==> src/rtl/video_timing_gen.sv <==
// video_timing_gen: free-running raster timing generator with registered, zero-skew sync/blank decode
module video_timing_gen #(
  parameter int H_ACTIVE = 640,
  parameter int H_FP = 16,
  parameter int H_SYNC = 96,
  parameter int H_BP = 48,
  parameter int V_ACTIVE = 480,
  parameter int V_FP = 10,
  parameter int V_SYNC = 2,
  parameter int V_BP = 33,
  parameter bit H_POL = 1'b0,
  parameter bit V_POL = 1'b0
) (
  input logic pixclk,
  input logic rst,
  output logic [11:0] CounterX,
  output logic [11:0] CounterY,
  output logic hSync,
  output logic vSync,
  output logic DrawArea,
  output logic animate,
  output logic frame_start,
  output logic [15:0] frame_cnt
);
  localparam int H_TOTAL = H_ACTIVE + H_FP + H_SYNC + H_BP;
  localparam int V_TOTAL = V_ACTIVE + V_FP + V_SYNC + V_BP;
  localparam int HS_BEG = H_ACTIVE + H_FP;
  localparam int HS_END = HS_BEG + H_SYNC;
  localparam int VS_BEG = V_ACTIVE + V_FP;
  localparam int VS_END = VS_BEG + V_SYNC;
  if (H_TOTAL > 4096 || V_TOTAL > 4096) begin : g_size_err
    $error("video_timing_gen: H_TOTAL and V_TOTAL must each be <= 4096");
  end
  logic [11:0] nx, ny;
  logic x_wrap, y_wrap, fs_n;
  always_comb begin
    x_wrap = CounterX == 12'(H_TOTAL - 1);
    y_wrap = CounterY == 12'(V_TOTAL - 1);
    nx = x_wrap ? 12'd0 : CounterX + 12'd1;
    ny = x_wrap ? (y_wrap ? 12'd0 : CounterY + 12'd1) : CounterY;
    fs_n = nx == 12'd0 && ny == 12'd0;
  end
  always_ff @(posedge pixclk) begin
    if (rst) begin
      CounterX <= '0;
      CounterY <= '0;
      DrawArea <= 1'b0;
      hSync <= ~H_POL;
      vSync <= ~V_POL;
      animate <= 1'b0;
      frame_start <= 1'b0;
      frame_cnt <= '0;
    end else begin
      CounterX <= nx;
      CounterY <= ny;
      DrawArea <= int'(nx) < H_ACTIVE && int'(ny) < V_ACTIVE;
      hSync <= (int'(nx) >= HS_BEG && int'(nx) < HS_END) ? H_POL : ~H_POL;
      vSync <= (int'(ny) >= VS_BEG && int'(ny) < VS_END) ? V_POL : ~V_POL;
      animate <= nx == 12'd0 && int'(ny) == V_ACTIVE;
      frame_start <= fs_n;
      frame_cnt <= frame_cnt + 16'(fs_n);
    end
  end
endmodule

==> config.mk <==
export PLATFORM = ihp-sg13g2
export DESIGN_NAME = video_timing_gen
export DESIGN_NICKNAME = d
export VERILOG_FILES = /design/src/rtl/video_timing_gen.sv
export SDC_FILE = /design/constraint.sdc
export NUM_CORES = 1
export LEC_CHECK = 0
export CAP_MARGIN = 15
export CORE_MARGIN = 24
export CORE_UTILIZATION = 45
export DETAILED_ROUTE_END_ITERATION = 16
export DONT_BUFFER_PORTS = 1
export GPL_ROUTABILITY_DRIVEN = 0
export SYNTH_ARGS = -nofsm -noshare
export SYNTH_HDL_FRONTEND = slang
export SYNTH_SLANG_ARGS = --single-unit
==> constraint.sdc <==
create_clock -name pixclk -period 1.7 [get_ports pixclk]
set_input_delay 0.17 -clock pixclk [delete_from_list [all_inputs] [get_ports pixclk]]
set_output_delay 0.17 -clock pixclk [all_outputs]
set_load 0.05 [all_outputs]
==> results.cfg, run 1 <==
[status]
status = finished, violations left
failed_checks = negative hold slack

[sta]
min_period_ps = 1660
whs_ps = -2.52
clock.fmax_ghz = 0.601
final.period_utilization_pct = 97.8
worstMarginPinSlew_ps = 331
drv_fanout = 0
max_slew_margin_pct = 86.8
clock-skew-final_ps = 7.54
finalSetupViolCount = 0
report.final.slew_viol_count = 0
grt_setup_unrepaired = true
hold_viol = 1

[floorplan]
num_rows = 25
core-area_mm2 = 0.00943
die_w_um = 148
die_h_um = 148
die-area_mm2 = 0.0220
initial_core_util_pct = 47.9
nWellTaps = 0
ios = 47

[power]
combPwrFrac_pct = 1.8
switchingPower_mw = 0.271
pwr-share-clk_pct = 24.0
leakage_nw = 262
swShare_pct = 14.0
seqPwrFrac_pct = 74.2
ir_drop_mv = 3.14
p_int_mw = 1.66
power_density_mw_per_mm2 = 351

[logic_synthesis]
synth_area_leaders = dfrbpq_1, nor2_1, xor2_1, nand4_1, nand2_1
syn_inst = 265
ys_seq_area_share_pct = 48.8
ys_warn_count = 1
yosys.area.top_type = dfrbpq_1
syn-cell-area_mm2 = 0.00452
yosysUniqueCellTypes = 35
synth_top_cell_area_share_pct = 48.8
syn_avg_cell_area_um2 = 17.0
ys_ff_latch = 45

[routing]
wire_per_inst_um = 23.1
vias = 2137
metal4WireLength_um = 218
metal2_length_um = 5010
vias_per_cell = 5.52
ant_nets = 0
dr.pass1.iters = 4
drcViolationCount = 0
routed_wl_um = 8950
metal3_length_um = 3720
detail_route.iter0.violations = 114

[clock_tree]
htree_num_levels = 3
cts.sinks = 45
clock_path_buffers = 2
cts_tree = done
clk_pin_slew_ps = 50
worstSkewPairLatency_ps = 230
cts_buffers = 9
clockRootBuffer = buf_4

[worst_setup_path]
path_max_fanout = 6
cp.arrival_ps = 1770
worstSetupPathType = reg -> reg
start_kind = register
critPathCaptureType = register
cp.required_ps = 1810

[finish]
drive_gt1_share_pct = 13.7
mostFrequentLayoutCells = buf_1, tiehi, dfrbpq_1, nor2_1, nand2_1
final_common_cell = buf_1
diodes = 0
fin_nets = 384
postLayoutCoreUtil_pct = 58.3
fin_cells = 387
syn_to_final_growth_pct = 21.8

[global_routing]
grt_max_degree = 43
grt.total_usage_pct = 5.78
grt_pass1_vias = 2202
grt_pass1_wl_um = 14300
antenna_found_initial = 0
grt_overflow = 0

[hold_path]
holdCritPathClass = in -> reg

[place]
numPlacedInstances = 366
dp_hpwl_um = 7040
portBuffers = 0

[job]
drv_cap = 0
[power by group through the flow]
stage	Clock [mW]	Combinational (mW)	Sequential (mW)
detailed placement	0	0.0337	1.45
global placement	0	0.0335	1.45
floorplan	0	0.0237	1.46
CTS	0.488	0.0338	1.43
global route	0.541	0.0396	1.43
finish	0.464	0.0353	1.43
[routing by layer]
layer,track usage (%),share of wire (%),vias to the layer above
Metal2,15.1,56,930
Metal1,-,-,1176
Metal3,8.63,42,31
Metal4,0.189,2.4,0
Metal5,0,0,-
[flip-flops by register name, indices dropped and copies added, names as in the netlist]
| register | cells |
|---|---|
| frame_cnt | 16 |
| frame_start | 1 |
| CounterX | 12 |
| DrawArea | 1 |
| animate | 1 |
| vSync | 1 |
| hSync | 1 |
| CounterY | 12 |
[cell families after synthesis]
logic type | after synthesis | share of synthesized area [%]
xor+xnor | 23 | 7.39
flops | 45 | 48.8
mux | 2 | 0.803
other cells | 1 | 0.161
buf+inv | 14 | 3.25
simple gates | 144 | 31.1
compound gates | 36 | 8.51
[cell usage after synthesis (all sizes together)]
library cell and count:
a21oi 18, a221oi 1, a22oi 2, and2 5, and3 4, and4 4
buf 8, dfrbpq 45, inv 6, mux2 2, nand2 21, nand2b 2
nand3 14, nand3b 1, nand4 15, nor2 36, nor2b 4, nor3 7
nor4 11, o21ai 15, or2 6, or3 11, or4 3, tiehi 1
xnor2 10, xor2 13
[worst max-delay path, stage by stage, from the launching register on]
cell and delay (ps):
dfrbpq_2 190, and4_2 220, nand4_1 130, buf_2 130, nor4_2 140, nor3_2 80, or4_1 280, buf_4 120
or3_2 170, a21oi_1 80
[metrics by stage]
stage	area [um^2]	hold slack, ps	setup TNS [ps]	worst slack [ps]	power, mW
6_report	5500	-2.52	0	36.6	1.93
5_1_grt	5500	7.00	-494	-54.1	2.01
4_1_cts	5430	6.59	-3.52	-3.52	1.95
3_5_place_dp	5240	255	-79.7	-24.7	1.49
3_3_place_gp	5240	259	-7.63	-7.63	1.49
2_1_floorplan	4860	235	-678	-67.8	1.49
[layout make-up]
type / count / area (um^2)
Clock inverter: 3 / 16.3
Clock buffer: 13 / 160
Sequential cell: 45 / 2220
Timing Repair Buffer: 70 / 555
Inverter: 6 / 32.7
Tie cell: 45 / 327
Multi-Input combinational cell: 205 / 2200
Fill cell: 537 / 3930
[path summary, 6_finish.rpt]
kind,start,end,slack [ps],cells after the start
setup / recovery,CounterX[0]$_SDFF_PP0_,frame_cnt[15]$_SDFF_PP0_,40,9
hold / removal,rst,CounterY[4]$_SDFF_PP0_,-3,1
setup reg to reg,CounterX[0]$_SDFF_PP0_,frame_cnt[15]$_SDFF_PP0_,40,9
hold reg to reg,CounterY[11]$_SDFF_PP0_,CounterY[11]$_SDFF_PP0_,340,2
[timing repair]
action / CTS / global route
endpoints found under the setup margin: 9 / 19
pin swaps: 2 / 10
hold buffers: 0 / 0
gates resized for setup: 1 / 12
setup buffers: 1 / 4
(Power assumes the default switching activity.)
==> run 2, diff against run 1 <==
HOLD_SLACK_MARGIN = 0.15   (was unset)
==> results.cfg, run 2 (synthesized netlist as in run 1, its figures left out) <==
[worst_setup_path]
cpPeakStageDelay_ps = 290
crit_family = simple AND/OR/NAND/NOR gates
worstSetupPathType = reg -> reg
crit_slowest_cell = or4_1
path_buf_inv = 2
cp_common_cell = buf_4
reg2regPathDepth = 9
cp.required_ps = 1810
critPathCaptureType = register
cp.arrival_ps = 1780
start_kind = register
worstPathCellList = and4_2, buf_4, nand2_2, nor3_2, nand4_1, or4_1, buf_4, or3_2, a21oi_1
cp.depth = 9
path_max_fanout = 6

[routing]
vias_per_cell = 5.48
wire_per_inst_um = 22.7
detail_route.iter0.violations = 115
routed_wl_um = 9250
metal3_length_um = 3760
dr.pass1.iters = 4
vias = 2231
drcViolationCount = 0
metal2_length_um = 5260
metal4WireLength_um = 232
ant_nets = 0

[floorplan]
ios = 47
nWellTaps = 0
die_w_um = 148
initial_core_util_pct = 47.9
num_rows = 25
die_h_um = 148
die-area_mm2 = 0.0220
core-area_mm2 = 0.00943

[place]
dpl_worst_slack_ps = -24.7
numPlacedInstances = 366
dp_hpwl_um = 7040
portBuffers = 0

[clock_tree]
clock_path_buffers = 2
htree_num_levels = 3
clockRootBuffer = buf_4
clk_pin_slew_ps = 50
cts_buffers = 9
cts_tree = done
worstSkewPairLatency_ps = 230
cts.sinks = 45

[hold_path]
hold_depth = 1
holdCritPathClass = in -> reg

[finish]
final_common_cell = buf_1
largest_reg_flops = 16
syn_to_final_growth_pct = 28.8
diodes = 0
postLayoutCoreUtil_pct = 61.7
largest_registers = frame_cnt x16, CounterX x12, CounterY x12
regMostFlops = frame_cnt
mostFrequentLayoutCells = buf_1, tiehi, dfrbpq_1, nor2_1
fin_nets = 404
fin_cells = 407
drive_gt1_share_pct = 13.5

[global_routing]
grt_overflow = 0
grt_max_degree = 43
grt.total_usage_pct = 5.98
antenna_found_initial = 0
grt_pass1_vias = 2281
grt_pass1_wl_um = 14800

[power]
power_density_mw_per_mm2 = 334
leakage_nw = 249
ir_drop_mv = 4.13

[sta]
max_slew_margin_pct = 86.7
min_period_ps = 1680
finalSetupViolCount = 0
drv_fanout = 0
hold_viol = 0
grt_setup_unrepaired = true
layout_setup_ws_ps = 23.7
worstMarginPinSlew_ps = 334
final.period_utilization_pct = 98.6
clock-skew-final_ps = 8.39
clock.fmax_ghz = 0.597
report.final.slew_viol_count = 0

[job]
drv_cap = 0

[status]
status = finished clean
[run 2: final timing paths]
path                               to  slack [ps]               startpoint
max          frame_cnt[15]$_SDFF_PP0_          20   CounterX[3]$_SDFF_PP0_
min          frame_cnt[11]$_SDFF_PP0_           3                      rst
max reg2reg  frame_cnt[15]$_SDFF_PP0_          20   CounterX[3]$_SDFF_PP0_
min reg2reg   CounterY[11]$_SDFF_PP0_         340  CounterY[11]$_SDFF_PP0_
[run 2: timing repair]
action                                  in CTS  in global routing
gates resized for setup                      1                 13
pin swaps                                    2                 11
gates cloned                                 0                  0
setup buffers                                1                  5
endpoints found under the hold margin       41                 24
endpoints found under the setup margin       9                 21
hold buffers                                19                  1
[run 2: final cells by class]
type | instances | area (um^2)
fill | 520 | 3620
sequential | 45 | 2220
multi-input combinational | 205 | 2200
inverter | 6 | 32.7
tie | 45 | 327
clock buffer | 13 | 160
clock inverter | 3 | 16.3
timing repair buffer | 90 | 865
[run 2: per-stage QoR]
| stage | hold WS, ps | total power [mW] | cell area [um^2] | TNS [ps] |
|---|---|---|---|---|
| final | 2.55 | 1.94 | 5820 | 0 |
| after global routing | 20.1 | 2.02 | 5820 | -316 |
| after CTS | 6.59 | 1.96 | 5740 | -3.52 |
| after detailed placement | 255 | 1.49 | 5240 | -79.7 |
| after global placement | 259 | 1.49 | 5240 | -7.63 |
| after floorplan | 235 | 1.49 | 4860 | -678 |
[run 2: power by group]
| group | internal, mW | switching, mW |
|---|---|---|
| Sequential | 1.43 | 0.00380 |
| Combinational | 0.0141 | 0.0305 |
| Clock | 0.226 | 0.238 |
[run 2: routing by layer]
metal   part of all wire [%]  global-route usage, %
Metal2                    57                   15.8
Metal3                    41                   8.78
Metal4                   2.5                  0.189
Metal5                     0                      0
==> run 3, diff against run 2 <==
CELL_PAD_IN_SITES_DETAIL_PLACEMENT = 1   (was unset)
CELL_PAD_IN_SITES_GLOBAL_PLACEMENT = 1   (was unset)
PLACE_DENSITY_LB_ADDON = 0.1   (was unset)
==> results.cfg, run 3 (synthesized netlist as in run 1, its figures left out) <==
[status]
status = finished, violations left
failed_checks = negative hold slack

[clock_tree]
cts.sinks = 45
clk_pin_slew_ps = 50
clockRootBuffer = buf_4
clock_path_buffers = 2
cts_buffers = 9
htree_num_levels = 3
ctsHoldBuffers = 18
cts_tree = done
worstSkewPairLatency_ps = 230

[power]
power_density_mw_per_mm2 = 328
leakage_nw = 204
finalPower_mw = 1.95
ir_drop_mv = 5.23

[finish]
fin_nets = 406
syn_to_final_growth_pct = 31.1
final_common_cell = buf_1
design_area_mm2 = 0.00592
mostFrequentLayoutCells = buf_1, tiehi, nor2_1, dfrbpq_1
largest_reg_flops = 16
diodes = 0
fin_cells = 408
drive_gt1_share_pct = 16.4
regMostFlops = frame_cnt
fill_cells = 655
largest_registers = frame_cnt x16, CounterX x12, CounterY x12

[hold_path]
holdCritPathClass = in -> reg

[sta]
report.final.slew_viol_count = 0
whs_ps = -8.51
min_period_ps = 1660
grt_setup_unrepaired = true
drv_fanout = 0
hold_viol = 8
clock.fmax_ghz = 0.602
worstMarginPinSlew_ps = 336
finalSetupViolCount = 0
final.period_utilization_pct = 97.7
max_slew_margin_pct = 86.6
clock-skew-final_ps = 4.46

[worst_setup_path]
cp.required_ps = 1820
cp.arrival_ps = 1780
critPathCaptureType = register
worstSetupPathType = reg -> reg
start_kind = register
path_max_fanout = 8

[floorplan]
die_w_um = 148
die-area_mm2 = 0.0220
ios = 47
initial_core_util_pct = 47.9
num_rows = 25
core-area_mm2 = 0.00943
die_h_um = 148
nWellTaps = 0

[job]
drv_cap = 0

[global_routing]
grt_max_degree = 43
antenna_found_initial = 0
grt_overflow = 0
grt_pass1_wl_um = 15600
grt_pass1_vias = 2332
grt.total_usage_pct = 6.39

[place]
dp_hpwl_um = 7660
place_area_mm2 = 0.00524
numPlacedInstances = 365
portBuffers = 0

[routing]
ant_nets = 0
dr.pass1.iters = 4
vias_per_cell = 5.51
wire_per_inst_um = 24.8
drcViolationCount = 0
vias = 2247
detail_route.iter0.violations = 82
routed_wl_um = 10100
## run 3: changes by cell type in the layout (fill, tap and decap cells not counted), sizes merged
cell	previous run	this run
buf	84	86
dlygate4sd3	19	18
## run 3: layout make-up
class	count	area, um^2	share of cell area, %
multi-input cells	205	2240	37.9
flip-flops and latches	45	2230	37.6
repair buffers	92	925	15.6
tie cells	45	327	5.51
clock buffers	12	152	2.57
inverters	6	32.7	0.551
clock inverters	3	16.3	0.276
## run 3: critical path, cell delays in order (launching register included)
cell and delay, ps:
dfrbpq_2 190, and4_2 210, buf_1 100, nand2_2 70
buf_1 100, nor3_2 110, nand4_1 140, or4_1 210
buf_8 100, buf_2 80, or3_1 150, a21oi_2 60
## run 3: timing repair
action,CTS,global route
gates resized for setup,3,23
setup endpoints to repair,8,22
pin swaps,0,11
setup buffers,1,9
hold endpoints to repair,41,24
## run 3: worst paths after layout
check,startpoint,endpoint,slack (ps),depth (start not counted)
worst max-delay path,CounterX[1]$_SDFF_PP0_,frame_cnt[13]$_SDFF_PP0_,40,11
worst min-delay path,rst,frame_cnt[13]$_SDFF_PP0_,-9,1
worst max register to register,CounterX[1]$_SDFF_PP0_,frame_cnt[13]$_SDFF_PP0_,40,11
worst min register to register,CounterY[3]$_SDFF_PP0_,CounterY[3]$_SDFF_PP0_,370,2
## run 3: power by group
part           total, mW  internal [mW]  switching [mW]
combinational     0.0467         0.0148          0.0318
sequential          1.43           1.43         0.00380
clock              0.466          0.220           0.246
## run 3: layer usage
layer / up-vias / GRT usage [%] / routed length [um]
Metal1: 1219 / - / -
Metal2: 1004 / 16.6 / 5660
Metal3: 24 / 9.78 / 4320
Metal4: 0 / 0 / 150
Metal5: - / 0 / 0
## run 3: through the flow
stage / hold slack [ps] / util (%) / setup slack [ps] / TNS (ps)
final: -8.51 / 62.8 / 39.6 / 0
after global routing: -12.1 / 62.8 / -66.7 / -609
after CTS: 7.04 / 60.8 / 2.53 / 0
after detailed placement: 261 / 55.6 / -14.7 / -14.7
after global placement: 255 / 55.6 / 21.2 / 0
after floorplan: 235 / - / -67.8 / -678
